[src/rtl/qpu_exu_moitf_pkg.sv]
// qpu_exu_moitf_pkg: shared QPU defines and MOITF configuration defaults.
`ifndef QPU_QUBIT_NUM
`define QPU_QUBIT_NUM 4
`endif
`ifndef QPU_MOITF_DEPTH
`define QPU_MOITF_DEPTH 4
`endif
`ifndef QPU_MOITF_TIMEOUT_CYC
`define QPU_MOITF_TIMEOUT_CYC 1023
`endif

package qpu_exu_moitf_pkg;
  localparam int MOITF_QUBIT_NUM   = `QPU_QUBIT_NUM;
  localparam int MOITF_DEPTH       = `QPU_MOITF_DEPTH;
  localparam int MOITF_TIMEOUT_CYC = `QPU_MOITF_TIMEOUT_CYC;
  function automatic logic moitf_is_pow2(input int n);
    return (n >= 2) && ((n & (n - 1)) == 0);
  endfunction
endpackage

[src/rtl/qpu_moitf_entry.sv]
// qpu_moitf_entry: one MOITF slot holding valid bit, original qubit list and pending mask.
module qpu_moitf_entry #(
  parameter int QUBIT_NUM = 4
) (
  input  logic                 clk,
  input  logic                 rst,
  input  logic                 clr_i,
  input  logic                 alloc_i,
  input  logic [QUBIT_NUM-1:0] qlist_i,
  input  logic                 mres_valid_i,
  input  logic [QUBIT_NUM-1:0] mres_qubit_i,
  input  logic                 ret_i,
  output logic                 vld_o,
  output logic [QUBIT_NUM-1:0] qlist_o,
  output logic [QUBIT_NUM-1:0] pend_o
);
  logic                 vld_q, vld_d;
  logic [QUBIT_NUM-1:0] qlist_q, qlist_d, pend_q, pend_d;
  // a result only clears entries that were already valid before this edge
  always_comb begin
    vld_d   = clr_i ? 1'b0 : alloc_i ? 1'b1 : ret_i ? 1'b0 : vld_q;
    qlist_d = (alloc_i && !clr_i) ? qlist_i : qlist_q;
    pend_d  = clr_i ? '0 : alloc_i ? qlist_i : ret_i ? '0 :
              (mres_valid_i && vld_q) ? (pend_q & ~mres_qubit_i) : pend_q;
  end
  always_ff @(posedge clk) begin
    if (rst) begin
      vld_q   <= 1'b0;
      qlist_q <= '0;
      pend_q  <= '0;
    end else begin
      vld_q   <= vld_d;
      qlist_q <= qlist_d;
      pend_q  <= pend_d;
    end
  end
  assign vld_o   = vld_q;
  assign qlist_o = qlist_q;
  assign pend_o  = pend_q;
endmodule

[src/rtl/qpu_exu_moitf.sv]
// qpu_exu_moitf: in-order measurement outstanding-instruction FIFO with per-qubit pending tracking.
// QPU_MOITF_TIMEOUT_EN adds the head-age watchdog; QPU_MOITF_ASSERT_EN enables protocol checks.
module qpu_exu_moitf
  import qpu_exu_moitf_pkg::*;
#(
  parameter int DEPTH       = MOITF_DEPTH,
  parameter int QUBIT_NUM   = MOITF_QUBIT_NUM,
  parameter int PTR_W       = $clog2(DEPTH),
  parameter int TIMEOUT_CYC = MOITF_TIMEOUT_CYC
) (
  input  logic                 clk,
  input  logic                 rst,
  input  logic                 flush,
  input  logic                 disp_moitf_ena,
  output logic                 disp_moitf_ready,
  input  logic                 disp_oitf_qfren,
  input  logic [QUBIT_NUM-1:0] disp_oitf_qubitlist,
  output logic                 oitfqf_match_dispql,
  input  logic                 mres_valid,
  input  logic [QUBIT_NUM-1:0] mres_qubit,
  output logic                 moitf_ret_valid,
  output logic [QUBIT_NUM-1:0] moitf_ret_qubitlist,
  output logic [QUBIT_NUM-1:0] moitf_busy_vec,
  output logic                 moitf_empty,
  output logic                 moitf_timeout
);
  logic [PTR_W-1:0]     wptr_q, wptr_d, rptr_q, rptr_d;
  logic [PTR_W:0]       cnt_q, cnt_d;
  logic [DEPTH-1:0]     vld;
  logic [QUBIT_NUM-1:0] qlist [DEPTH];
  logic [QUBIT_NUM-1:0] pend  [DEPTH];
  logic                 alloc, ret, force_ret;
  if (!moitf_is_pow2(DEPTH) || TIMEOUT_CYC < 1) begin : g_bad_cfg
    $error("qpu_exu_moitf: DEPTH must be a power of two >= 2 and TIMEOUT_CYC >= 1");
  end
  for (genvar i = 0; i < DEPTH; i++) begin : g_ent
    qpu_moitf_entry #(.QUBIT_NUM(QUBIT_NUM)) u_ent (
      .clk          (clk),
      .rst          (rst),
      .clr_i        (flush),
      .alloc_i      (alloc && wptr_q == PTR_W'(i)),
      .qlist_i      (disp_oitf_qubitlist),
      .mres_valid_i (mres_valid),
      .mres_qubit_i (mres_qubit),
      .ret_i        (ret && rptr_q == PTR_W'(i)),
      .vld_o        (vld[i]),
      .qlist_o      (qlist[i]),
      .pend_o       (pend[i])
    );
  end
  assign disp_moitf_ready    = cnt_q != (PTR_W+1)'(DEPTH);
  assign moitf_empty         = cnt_q == '0;
  assign alloc               = disp_moitf_ena && disp_moitf_ready;
  // reset and flush discard entries silently, so no retire pulse in those cycles
  assign ret                 = vld[rptr_q] && (pend[rptr_q] == '0 || force_ret) && !flush && !rst;
  assign moitf_ret_valid     = ret;
  assign moitf_ret_qubitlist = qlist[rptr_q];
  assign oitfqf_match_dispql = disp_oitf_qfren && |(disp_oitf_qubitlist & moitf_busy_vec);
  always_comb begin
    moitf_busy_vec = '0;
    for (int i = 0; i < DEPTH; i++) moitf_busy_vec = moitf_busy_vec | (vld[i] ? pend[i] : '0);
  end
  always_comb begin
    wptr_d = flush ? '0 : wptr_q + PTR_W'(alloc);
    rptr_d = flush ? '0 : rptr_q + PTR_W'(ret);
    cnt_d  = flush ? '0 : cnt_q + (PTR_W+1)'(alloc) - (PTR_W+1)'(ret);
  end
  always_ff @(posedge clk) begin
    if (rst) begin
      wptr_q <= '0;
      rptr_q <= '0;
      cnt_q  <= '0;
    end else begin
      wptr_q <= wptr_d;
      rptr_q <= rptr_d;
      cnt_q  <= cnt_d;
    end
  end
`ifdef QPU_MOITF_TIMEOUT_EN
  localparam int AGE_W = $clog2(TIMEOUT_CYC + 1);
  logic [AGE_W-1:0] age_q, age_d;
  logic             timeout_q;
  assign force_ret = vld[rptr_q] && age_q == AGE_W'(TIMEOUT_CYC);
  assign age_d     = (flush || ret || (alloc && moitf_empty)) ? '0 :
                     (vld[rptr_q] && !force_ret) ? age_q + 1'b1 : age_q;
  always_ff @(posedge clk) begin
    if (rst) begin
      age_q     <= '0;
      timeout_q <= 1'b0;
    end else begin
      age_q     <= age_d;
      timeout_q <= timeout_q || (ret && force_ret && pend[rptr_q] != '0);
    end
  end
  assign moitf_timeout = timeout_q;
`else
  assign force_ret     = 1'b0;
  assign moitf_timeout = 1'b0;
`endif
`ifdef QPU_MOITF_ASSERT_EN
  always_ff @(posedge clk) begin
    if (!rst && !flush) begin
      assert (!(disp_moitf_ena && !disp_moitf_ready)) else $error("moitf: alloc while full");
      assert (!mres_valid || (mres_qubit & ~moitf_busy_vec) == '0) else $error("moitf: result for non-pending qubit");
    end
  end
`endif
endmodule

[config.mk]
export PLATFORM = asap7
export DESIGN_NAME = qpu_exu_moitf
export DESIGN_NICKNAME = d
export VERILOG_FILES = /design/src/rtl/qpu_exu_moitf_pkg.sv /design/src/rtl/qpu_moitf_entry.sv /design/src/rtl/qpu_exu_moitf.sv
export SDC_FILE = /design/constraint.sdc
export NUM_CORES = 1
export LEC_CHECK = 0
export BUFFER_PORTS_ARGS = -buffer_cell BUFx4_ASAP7_75t_R
export CAP_MARGIN = 20
export CORE_MARGIN = 3
export CORE_UTILIZATION = 64
export CORNER = WC
export CTS_CLUSTER_DIAMETER = 8
export DETAILED_ROUTE_END_ITERATION = 12
export PLACE_DENSITY = 0.94
export SETUP_SLACK_MARGIN = 40.0
export SYNTH_ARGS = -nofsm -noshare
export SYNTH_HDL_FRONTEND = slang
export SYNTH_SLANG_ARGS = --single-unit
[constraint.sdc]
# times in ps, capacitances in fF
create_clock -name clk -period 1175 [get_ports clk]
set_input_delay 58.75 -clock clk [delete_from_list [all_inputs] [get_ports clk]]
set_output_delay 58.75 -clock clk [all_outputs]
set_load 5 [all_outputs]
Word level (Yosys, flattened, before mapping)
Index checks and enable logic that the tools add are counted.
Storage, ports and cells
  register bits: 43
  input bits: 14
  output and inout bits: 13
  logic and storage cells: 107
Cells by class
  add/sub/neg operators: 4
  $lt $le $gt $ge: 2
  eq/ne operators: 7
  muxes and demuxes: 32
  bitwise logic cells: 10
  reductions and logical operators: 37
Operator list (number)
  $mux 4: 20
  $logic_and 1x1->1: 21
  $and 4x4->4: 5
  $bmux 4 s2: 2
  $or 4x4->4: 3
  $reduce_bool 3->1: 4
  $mux 1: 9
  $eq 2x2->1 const B: 4
  $reduce_bool 2->1: 4
  $add 2x1->2: 2
  $eq 2x1->1 const B: 2
  $logic_not 2->1: 2
  $logic_not 4->1: 1
  $not 4->4: 1
  $reduce_or 4->1: 1
  $add 3x1->3: 1
  $ge 3x3->1 const B: 1
  $logic_not 3->1: 1
  $lt 2x3->1 const B: 1
  $ne 3x3->1 const B: 1
  $not 2->3: 1
  $sub 3x1->3: 1
  $bmux 1 s2: 1
  $logic_not 1->1: 2
  $reduce_or 2->1: 1

Longest topological paths before layout
Gate-level depths: netlist (run 1).
  word-level depth: 11
  gate-level depth with buffers: 12
  mapped depth without buffers: 10

Hierarchy
Synthesis (run 1) repeated with hierarchy kept, for this count alone.
Second synthesis, totals
  cells, all modules: 328
  area total of the unflattened synthesis: 42.267 um^2
Modules (own cells, without submodules)
  qpu_moitf_entry: instances 4, cells an instance 54, area an instance 7.407 um^2, sequential area each 2.624 um^2
  qpu_exu_moitf: instances 1, cells an instance 112, area an instance 12.641 um^2, sequential area each 2.041 um^2

Least setup slack after synthesis (run 1)
Ideal clock, no wire load.
  path kind: reg-to-reg
  start point: register g_ent[1].u_ent.pend_q[0]
  end point: register cnt_q[2]
  setup time: 28.1 ps
  arrival time: 561.5 ps
  required time: 1146.9 ps
  slack: 585.4 ps
  stages on the path, launching flop included: 12
  path buffers: 1
  clock period less this slack: 589.6 ps
  cells stage by stage: DFFHQNx1 -> AND4x1 -> NOR3x1 -> AOI211x1 -> AND3x1 -> BUFx3 -> XNOR2x2 -> NOR2x1 -> FAx1 -> XNOR2x2 -> XNOR2x2 -> AND2x2
Between the ends
  cells in the longest elaborated chain, start to end: 8
RTL lines
  start, declared: line qpu_moitf_entry.sv:18  | logic [QUBIT_NUM-1:0] qlist_q, qlist_d, pend_q, pend_d;
  start signal, assigned: line qpu_moitf_entry.sv:34  | pend_q <= pend_d;
  $bmux 4 s2: line qpu_exu_moitf.sv:55  | assign ret = vld[rptr_q] && (pend[rptr_q] == '0 || force_ret) && !flush && !rst;
  $mux 4 (implied by the code) (2 in a row): line qpu_exu_moitf.sv:55
  $logic_not 4->1: line qpu_exu_moitf.sv:55
  $logic_and 1x1->1 (3 in a row): line qpu_exu_moitf.sv:55
  named net moitf_ret_valid: line qpu_exu_moitf.sv:21  | output logic moitf_ret_valid,
  $sub 3x1->3: line qpu_exu_moitf.sv:66  | cnt_d = flush ? '0 : cnt_q + (PTR_W+1)'(alloc) - (PTR_W+1)'(ret);
  end signal, assigned: line qpu_exu_moitf.sv:76  | cnt_q <= cnt_d;
  end, declared: line qpu_exu_moitf.sv:28  | logic [PTR_W:0] cnt_q, cnt_d;
The timed path passes the listed nets, and every way through them passes these cells. The select of a mux whose other input is x is not followed.
A chain may end at the register's enable or synchronous reset.

Final worst setup path (run 1)
  start point: register rptr_q[0]
  end point: register cnt_q[2]
Between the ends
  cells in the longest elaborated chain, start to end: 9
  elaborated cells on any way between the ends: 11
  those cells by class: 1 x add/sub; 5 x mux; 1 x bitwise; 4 x reduce/logical
RTL lines
  start, declared: line qpu_exu_moitf.sv:27  | logic [PTR_W-1:0] wptr_q, wptr_d, rptr_q, rptr_d;
  start signal, assigned: line qpu_exu_moitf.sv:75  | rptr_q <= rptr_d;
  $not 2->3 (implied by the code): line qpu_exu_moitf.sv:55
  $bmux 4 s2: line qpu_exu_moitf.sv:55
  $mux 4 (implied by the code) (2 in a row): line qpu_exu_moitf.sv:55
  $logic_not 4->1: line qpu_exu_moitf.sv:55
  $logic_and 1x1->1 (*) (3 in a row): line qpu_exu_moitf.sv:55
  $sub 3x1->3 (*): line qpu_exu_moitf.sv:66
Mark *: on every way between the ends. The rest lies on a longest branch, timed or not. The select of a mux whose other input is x is not followed.

==> summary.txt, run 1 <==
Power and ir drop
  • Sw power: 0.0178 mW
  • Reg power frac: 54.7%
  • PwrDens: between 1500 and 2000 nW/um2
  • LEAKAGE: between 500 and 600 nW
  • Int Pwr: 0.0478 mW
  • Clock power frac: 28.0%
  • Switch share: a little over a quarter
  • Combinational power share: 17.2%
  • Worst vdd ir: 0.462 mV

STA
  • Max-slew violations: 0
  • Setup TNS Final: 0 ps
  • Rel. slew slack: 47.6%
  • Final worst path period share: 57.3%
  • Fmax: 1.49 GHz
  • Final setup fails: 0
  • Worst-Margin Slew: ~170 ps
  • Skew final: 8.14 ps
  • Final Hold Fails: 0
  • RSZ-0062 raised after global routing: no
  • Tmin final: 673 ps

Layout
  • Final nets: 322
  • # diodes: 0
  • Share of layout cells above drive strength 1: 33.1%
  • Most common cell after layout, fill and taps aside: DFFHQNx1
  • Synth-to-Final Area Change: 2.32%
  • Fillers: 297
  • Most frequent cells in the layout: DFFHQNx1 (43), OA211x2 (33), INVx1 (28)
  • Finished Layout Cells: 364

Synth
  • Synth unique cells: 29
  • Compound-Gate Fraction of Synth Area: a little under a third
  • Cell accounting for the most synthesized area: DFFHQNx1
  • Mapped Avg Cell Area: 0.122 um2
  • Synth area leaders: DFFHQNx1 (32%), OA211x2 (9.7%), BUFx2 (7.4%)
  • Net Count, Synth: 338
  • Yosys warning total: 1
  • XOR/XNOR Fraction of Synth Area: 2.84%
  • Adder-cell share of the synthesized area: 0.517%
  • Yosys top cell area share: 31.7%
  • Largest family of logic cells by synthesized area: compound AO/OA/AOI/OAI gates
  • Top_reg_cell synth: DFFHQNx1
  • Register area share after synthesis: 31.7%
  • Asr flop ratio synth: 0%
  • Synthesis-stage register bit count: 43
  • Post-synthesis simple-gate area fraction: 20.0%
  • Syn Std Cell Area: between 30 and 40 um2
  • Synth Instances: 323

Setup path
  • Crit. End Element: register
  • Crit start category: register
  • CP required: roughly 1200 ps
  • Critical Path Fanout Max: 19
  • Crit Path Class: register to register
  • Critical Path AT: 736 ps

Routing
  • Routed Wire Length: about 780 um
  • Drt initial violations: 72
  • Residual DRC: 0
  • Detailed Routing Iterations Pass 1: 4
  • DR vias/cell: ~7.5
  • Avg WL per Cell: approximately 2.1 um
  • Vias: 2733
  • DRT antenna net count: 0

Global routing
  • Vias in the first global route: 2497
  • Grt M3 use: 9.78%
  • GRT M4 Usage: 1.69%
  • GRT busiest layer: M2
  • Total global-route track usage: 4.83%
  • Global-route wire length before repair: about 1200 um
  • M2 Use GR: a little over a tenth
  • Largest net degree at the start of global routing: 20
  • Overflow after GRT: 0

Die
  • Die Area: 192 um2
  • Core area: 59.2 um2
  • Die H: 13.9 um
  • Die Wd: 13.9 um
  • I/O Pins: 27
  • Starting density of the core: 66.7%
  • Standard-cell rows: 28

CTS
  • Skew-Pair Late Insertion Delay: 84 ps
  • Hold-fix buffers at CTS: 0
  • CTS resizes: 0
  • Post-CTS Setup Repair Bufs: 0
  • Clock root buffer: BUFx2
  • TritonCTS clock tree: built
  • H-tree Lvls: 2
  • Worst-path clk slew: 60 ps
  • Sink Count: 43
  • CTS max path bufs: 2
  • Number of buffers created by CTS: 5

Placement
  • I/O Buffers: 25
  • Dpl cells: ~360
  • Hpwl dp: 590 um
  • GPL Wtd Cong: 0.547

Status
  • Status: completed

Flow run
  • Max Cap Violations: 0

Min path
  • Worst Hold Class: input pin to register
## logic make-up after synthesis
logic type,count (synthesis)
compound gates,106
xor+xnor,7
fa+ha+maj,1
buf+inv,78
flops,43
other cells,1
simple gates,87
## layout make-up
cell class	count	area (um2)	share of cell area [%]
multi-input combinational	201	21.6	53.4
sequential	43	12.5	31.0
timing repair buffer	26	2.62	6.49
tap	56	1.63	4.04
inverter	29	1.28	3.17
clock buffer	8	0.714	1.77
tie	1	0.0437	0.108
## layer usage
layer	part of all wire [%]	vias up	wire (um)
M1	-	1062	-
M7	0	-	0
M3	51	202	396
M6	0	0	0
M2	35	1444	275
M5	2.9	0	23
M4	11	25	87
## power by group through the flow
stage / registers (mW) / logic [mW] / clock network, mW
floorplan: 0.0374 / 0.00982 / 0
global placement: 0.0376 / 0.0113 / 0
detailed placement: 0.0376 / 0.0114 / 0
CTS: 0.0362 / 0.0114 / 0.0183
global route: 0.0363 / 0.0119 / 0.0194
finish: 0.0362 / 0.0114 / 0.0185
## Yosys cell counts, types with 6 or more instances
library cell,instances
DFFHQNx1,43
BUFx2,40
OA211x2,33
INVx1,28
NAND2x1,27
AO21x1,25
NOR2x1,16
OA21x2,13
OR3x1,13
OAI21x1,11
AND3x1,9
AOI211x1,9
AND2x2,8
AO221x1,8
AND4x1,6
BUFx6f,6
XNOR2x2,6
## final timing paths
path                                                   to                     start  slack (ps)  cells past startpoint
worst max-delay path                             cnt_q[2]                 rptr_q[0]         502                     11
worst max register to register                   cnt_q[2]                 rptr_q[0]         502                     11
worst min-delay path            g_ent[2].u_ent.qlist_o[1]    disp_oitf_qubitlist[1]          41                      2
worst min register to register   g_ent[0].u_ent.pend_o[3]  g_ent[0].u_ent.pend_o[3]          98                      1
## through the flow
stage	hold slack (ps)	total power, mW	setup slack, ps	utilization (%)	instance area, um2
3_5_place_dp	97.0	0.0490	516	67.1	39.7
4_1_cts	41.0	0.0659	505	68.3	40.4
3_3_place_gp	95.5	0.0489	531	67.1	39.7
6_report	40.7	0.0661	502	68.3	40.4
5_1_grt	35.3	0.0676	483	68.3	40.4
2_1_floorplan	84.0	0.0472	585	-	39.5
## flip-flops by register name, indices dropped and copies added, names as in the netlist
name,cells
g_ent.u_ent.vld_o,4
rptr_q,2
cnt_q,3
g_ent.u_ent.qlist_o,16
g_ent.u_ent.pend_o,16
wptr_q,2
## worst max-delay path: stages, from the launching register on
cell and delay, ps:
DFFHQNx1 126, BUFx2 87, NAND2x1 31, OA21x2 37
OA211x2 40, AND3x1 70, XNOR2x2 55, NOR2x1 23
FAx1 46, XNOR2x2 65, XNOR2x2 43, AND2x2 28
No activity file was read; power rests on OpenSTA's default activity.
==> inputs of run 2 (changes only) <==
--- a/config.mk
+++ b/config.mk
@@ -8,11 +8,11 @@
 export BUFFER_PORTS_ARGS = -buffer_cell BUFx4_ASAP7_75t_R
 export CAP_MARGIN = 20
 export CORE_MARGIN = 3
-export CORE_UTILIZATION = 64
+export CORE_UTILIZATION = 54
 export CORNER = WC
 export CTS_CLUSTER_DIAMETER = 8
 export DETAILED_ROUTE_END_ITERATION = 12
-export PLACE_DENSITY = 0.94
+export PLACE_DENSITY = 0.86
 export SETUP_SLACK_MARGIN = 40.0
 export SYNTH_ARGS = -nofsm -noshare
 export SYNTH_HDL_FRONTEND = slang
==> constraint.sdc (replaced) <==
# times in ps, capacitances in fF
create_clock -name clk -period 610 [get_ports clk]
set_input_delay 30.5 -clock clk [delete_from_list [all_inputs] [get_ports clk]]
set_output_delay 30.5 -clock clk [all_outputs]
set_load 5 [all_outputs]
==> run 2 against run 1 <==
Effect of this change: maximum frequency rose by 20%; global-route usage is 0.24 points lower; non-clock buffer count increased by 20; clock-buffer cell count is the same; clock power is 77% higher; sequential power increased by 91%; via count is 2.7% higher.
==> summary.txt, run 2 (synthesis results as in run 1) <==
Status
  • Status: completed

Power and ir drop
  • Reg power frac: 55.4%
  • Worst vdd ir: about 1 mV
  • Combinational power share: between 10% and 20%
  • Sw power: 0.0335 mW
  • Switch share: 26.9%
  • PwrDens: 2960 nW/um2
  • Int Pwr: approximately 0.09 mW
  • LEAKAGE: 580 nW
  • Clock power frac: 26.2%

Routing
  • DR vias/cell: roughly 7.2
  • Vias: 2808
  • Avg WL per Cell: 2.11 um
  • Drt initial violations: a little over 60
  • Residual DRC: 0
  • Routed Wire Length: about 820 um
  • Detailed Routing Iterations Pass 1: 3
  • DRT antenna net count: 0

Global routing
  • Global-route wire length before repair: 1260 um
  • Vias in the first global route: around 2600
  • Overflow after GRT: 0
  • Largest net degree at the start of global routing: 18
  • Total global-route track usage: about 4.6%

CTS
  • Worst-path clk slew: around 58 ps
  • Skew-Pair Late Insertion Delay: 81 ps
  • Clock root buffer: BUFx2
  • H-tree Lvls: 2
  • Number of buffers created by CTS: 5
  • TritonCTS clock tree: built
  • CTS max path bufs: 2
  • Sink Count: 43

Min path
  • Worst Hold Class: input pin to register
  • HP Start: disp_oitf_qubitlist[0]
  • Hold EP: g_ent[0].u_ent.qlist_o[0]
  • Hold Crit Depth: 2

Setup path
  • Critical-path cell list: BUFx2 > OA21x2 > OA211x2 > AND3x1 > XNOR2x2 > NOR2x1 > FAx1 > XNOR2x2 > XNOR2x2 > AND2x2
  • R2R Setup Slk: 48 ps
  • R2r endpoint: cnt_q[2]
  • Cell mode on critical path: XNOR2x2
  • Crit Path Class: register to register
  • Critical Path AT: 622 ps
  • Gate family responsible for the most delay along the worst path: XOR/XNOR gates
  • Crit start category: register
  • Crit path max-delay cell type: DFFHQNx2
  • Worst R2R Start: rptr_q[0]
  • CP Depth: 10
  • Crit. End Element: register
  • CP required: 670 ps
  • Reg2reg path depth: 10
  • Crit path buf inv count: 1
  • Critical Path Fanout Max: 6
  • Crit-path max cell delay: 124 ps

Die
  • I/O Pins: 27
  • Standard-cell rows: 30
  • Die Wd: 14.6 um
  • Core area: 68.7 um2
  • Die H: approximately 15 um
  • Starting density of the core: 57.5%
  • Die Area: approximately 210 um2

STA
  • Setup TNS Final: 0 ps
  • Rel. slew slack: approximately half
  • Final Hold Fails: 0
  • Final setup fails: 0
  • Worst setup margin: about 48 ps
  • Worst-Margin Slew: 156 ps
  • RSZ-0062 raised after global routing: no
  • Max-slew violations: 0
  • Fmax: about 1.8 GHz
  • Skew final: 7.73 ps
  • Tmin final: 562 ps
  • Final worst path period share: between 90% and 100%

Layout
  • Final nets: 342
  • Multi-input combinational cell area: 21.6 um2
  • Most common cell after layout, fill and taps aside: DFFHQNx1
  • Fillers: 363
  • Most frequent cells in the layout: DFFHQNx1 (41), OA211x2 (33), INVx1 (27), NAND2x1 (27), BUFx2 (27)
  • # diodes: 0
  • Share of layout cells above drive strength 1: 38.1%
  • Reg area: 12.6 um2
  • Synth-to-Final Area Change: 6.31%
  • Core Util, Final: between 60% and 70%
  • Design area: 42.0 um2

Placement
  • GPL Wtd Cong: between 0.5 and 0.6
  • Hpwl dp: 613 um
  • Placement Setup Slack: 31.0 ps
  • Placed instance area: approximately 41 um2
  • I/O Buffers: 25

Flow run
  • Max Cap Violations: 0
==> run 2: cell count changes in the layout (fill, tap and decap cells not counted) <==
cell | before | now
BUFx10 | 1 | 0
BUFx2 | 8 | 27
BUFx4f | 0 | 2
DFFHQNx1 | 43 | 41
DFFHQNx2 | 0 | 2
INVx1 | 28 | 27
INVx2 | 1 | 2
==> run 2: metal layers <==
metal	global-route usage (%)	wire length (um)	up-vias	share of wire, %
M5	1.44	30	0	3.7
M3	9.34	407	182	50
M2	9.46	279	1496	34
M1	-	-	1102	-
M6	0	0	0	0
M7	0	0	-	0
M4	1.95	101	28	12
==> run 2: how the worst max path moves through the flow <==
stage | start | endpoint | slack, ps
CTS | g_ent[2].u_ent.pend_o[3] | cnt_q[2] | 48
floorplan | g_ent[1].u_ent.pend_o[3] | cnt_q[2] | 41
finish | rptr_q[0] | cnt_q[2] | 48
global route | g_ent[1].u_ent.pend_o[1] | cnt_q[2] | 41
global placement | rptr_q[0] | cnt_q[2] | 43
detailed placement | rptr_q[0] | cnt_q[2] | 31
==> run 2: what timing repair did <==
item / 4_1_cts / 5_1_grt
setup endpoints to repair: 1 / 1
endpoints found under the hold margin: 0 / 0
hold buffers: 0 / 0
setup buffers: 2 / 9
gates resized for setup: 1 / 1
gates cloned: 0 / 0
==> run 2: power groups by stage <==
stage	Sequential, mW	Combinational [mW]	Clock, mW
2_1_floorplan	0.0719	0.0185	0
3_3_place_gp	0.0720	0.0222	0
3_5_place_dp	0.0720	0.0223	0
4_1_cts	0.0692	0.0225	0.0329
5_1_grt	0.0692	0.0239	0.0346
6_report	0.0690	0.0228	0.0327
==> run 2: metrics by stage <==
stage               power, mW  hold WS [ps]  cells
floorplan              0.0904          56.5    323
global placement       0.0942          97.4    369
detailed placement     0.0944          97.1    369
CTS                     0.125          15.0    379
global route            0.128          9.54    388
finish                  0.125          16.2    388
==> run 2: layout make-up <==
cell class	instances	area share [%]
multi-input cells	201	51.4
flip-flops and latches	43	29.9
repair buffers	46	9.72
well taps	60	4.17
inverters	29	3.09
clock buffers	8	1.60
tie cells	1	0.104
==> inputs of run 3 (changes only) <==
--- a/config.mk
+++ b/config.mk
@@ -12,7 +12,7 @@
 export CORNER = WC
 export CTS_CLUSTER_DIAMETER = 8
 export DETAILED_ROUTE_END_ITERATION = 12
-export PLACE_DENSITY = 0.86
+export PLACE_DENSITY_LB_ADDON = 0.12
 export SETUP_SLACK_MARGIN = 40.0
 export SYNTH_ARGS = -nofsm -noshare
 export SYNTH_HDL_FRONTEND = slang
==> run 3 against run 2 <==
Effect of this change: total power is 9.0% higher; die area stayed put; global-route usage increased by 0.21 points; final area up 0.38%; clock skew grew 2.4 ps; first-iteration DRC count is 53% higher; register-to-register slack better by 4 ps.
==> summary.txt, run 3 (synthesis results as in run 1) <==
Setup path
  • CP required: 674 ps
  • Crit path buf inv count: 1
  • Critical Path Fanout Max: 6
  • Cell mode on critical path: XNOR2x2
  • Crit-path max cell delay: between 100 and 150 ps
  • Critical-path cell list: BUFx3 > OA21x2 > OA211x2 > AND3x1 > XNOR2x2 > NOR2x1 > FAx1 > XNOR2x2 > XNOR2x2 > AND2x2
  • Critical Path AT: 621 ps
  • R2R Setup Slk: 52 ps
  • Gate family responsible for the most delay along the worst path: XOR/XNOR gates
  • Worst R2R Start: rptr_q[0]
  • Crit Path Class: register to register
  • Reg2reg path depth: 10
  • R2r endpoint: cnt_q[2]
  • Crit start category: register
  • Crit. End Element: register
  • Crit path max-delay cell type: DFFHQNx2

STA
  • Rel. slew slack: 48.8%
  • Final worst path period share: 91.4%
  • RSZ-0062 raised after global routing: yes
  • Final Hold Fails: 0
  • Tmin final: 558 ps
  • Worst-Margin Slew: 164 ps
  • Worst setup margin: ~52 ps
  • Max-slew violations: 0
  • Setup TNS Final: 0 ps
  • Fmax: 1.79 GHz
  • Final setup fails: 0
  • Skew final: 10.1 ps

Min path
  • Worst Hold Class: input pin to register
  • HP Start: disp_oitf_qubitlist[1]
  • Hold Crit Depth: 2
  • Hold EP: g_ent[1].u_ent.qlist_o[1]

Placement
  • I/O Buffers: 25
  • Placement Setup Slack: 47.8 ps
  • Hpwl dp: 630 um
  • Dpl cells: 370
  • GPL Wtd Cong: roughly 0.56

Routing
  • DRT antenna net count: 0
  • M2 WL: around 340 um
  • Vias: 2841
  • Routed Wire Length: 846 um
  • Residual DRC: 0
  • Uppermost layer routed: M5
  • Wire length on M3: 380 um
  • Avg WL per Cell: 2.19 um
  • M4 wire len: 86 um
  • Drt initial violations: 95
  • Detailed Routing Iterations Pass 1: 4
  • DR vias/cell: about 7.4

Die
  • Standard-cell rows: 30
  • Die Wd: between 10 and 15 um
  • Die Area: 212 um2
  • I/O Pins: 27
  • Starting density of the core: 57.5%
  • Die H: between 10 and 15 um
  • Core area: 68.7 um2

CTS
  • Hold-fix buffers at CTS: 0
  • Number of buffers created by CTS: 5
  • Sink Count: 43
  • TritonCTS clock tree: built
  • Clock root buffer: BUFx2
  • Skew-Pair Late Insertion Delay: 86 ps
  • CTS max path bufs: 2
  • H-tree Lvls: 2
  • Worst-path clk slew: 69 ps

Power and ir drop
  • Worst vdd ir: 1.22 mV
  • PwrDens: 3220 nW/um2
  • LEAKAGE: 587 nW
  • Total power: 0.136 mW

Global routing
  • Largest net degree at the start of global routing: 20
  • Vias in the first global route: 2494
  • Overflow after GRT: 0
  • Total global-route track usage: under 10%
  • Global-route wire length before repair: between 1000 and 1500 um

Layout
  • Share of layout cells above drive strength 1: 37.7%
  • Final nets: 340
  • Synth-to-Final Area Change: 6.72%
  • Core Util, Final: 61.4%
  • # diodes: 0
  • Most frequent cells in the layout: DFFHQNx1 (41), OA211x2 (33), INVx1 (27), NAND2x1 (27)
  • Finished Layout Cells: 386
  • Most common cell after layout, fill and taps aside: DFFHQNx1

Status
  • Status: completed

Flow run
  • Max Cap Violations: 0
==> run 3: cell types whose count changed in the layout (fill, tap and decap cells not counted) <==
cell    delta
BUFx3      +2
BUFx2      -5
BUFx24     +1
INVx3      +2
BUFx4f     -2
==> run 3: worst reg2reg max path, stage by stage (launching register included) <==
cell and delay (ps):
DFFHQNx2 127, BUFx3 43, OA21x2 36, OA211x2 50, AND3x1 32, XNOR2x2 47, NOR2x1 20, FAx1 45
XNOR2x2 64, XNOR2x2 43, AND2x2 28
==> run 3: layer usage <==
layer | global-route usage [%] | vias to the layer above
M1 | - | 1098
M6 | 0 | 0
M2 | 11.9 | 1552
M7 | 0 | -
M4 | 1.51 | 28
M5 | 1.51 | 0
M3 | 8.41 | 163
==> run 3: how the worst max path moves through the flow <==
| stage | from | to | slack (ps) | cells after the start |
|---|---|---|---|---|
| 2_1_floorplan | g_ent[1].u_ent.pend_o[3] | cnt_q[2] | 41 | 11 |
| 5_1_grt | rptr_q[0] | cnt_q[2] | 38 | 10 |
| 6_report | rptr_q[0] | cnt_q[2] | 52 | 10 |
| 4_1_cts | rptr_q[1] | cnt_q[2] | 45 | 10 |
| 3_3_place_gp | rptr_q[0] | cnt_q[2] | 53 | 10 |
| 3_5_place_dp | rptr_q[0] | cnt_q[2] | 48 | 10 |
==> run 3: power breakdown <==
group | internal [mW] | switching [mW]
logic | 0.0104 | 0.0118
registers | 0.0676 | 0.00155
clock network | 0.0207 | 0.0231
==> run 3: timing repair <==
| item | in CTS | in global routing |
|---|---|---|
| endpoints found under the setup margin | 1 | 1 |
| setup buffers | 1 | 7 |
| gates cloned | 0 | 0 |
| pin swaps | 0 | 4 |
| endpoints found under the hold margin | 0 | 0 |
| resized for setup | 1 | 3 |
==> run 3: final cells by class <==
type | count | area (um2)
clock buffer | 6 | 0.802
clock inverter | 2 | 0.146
fill | 373 | 26.5
inverter | 29 | 1.30
multi-input combinational | 201 | 21.6
sequential | 43 | 12.6
tap | 60 | 1.75
tie | 1 | 0.0437
timing repair buffer | 44 | 3.97
==> run 3: per-stage QoR <==
| step | cell area (um2) | hold WS, ps |
|---|---|---|
| 6_report | 42.2 | 9.91 |
| 5_1_grt | 42.2 | 0.687 |
| 4_1_cts | 41.6 | 7.42 |
| 3_5_place_dp | 40.6 | 101 |
| 3_3_place_gp | 40.6 | 98.8 |
| 2_1_floorplan | 39.6 | 56.5 |
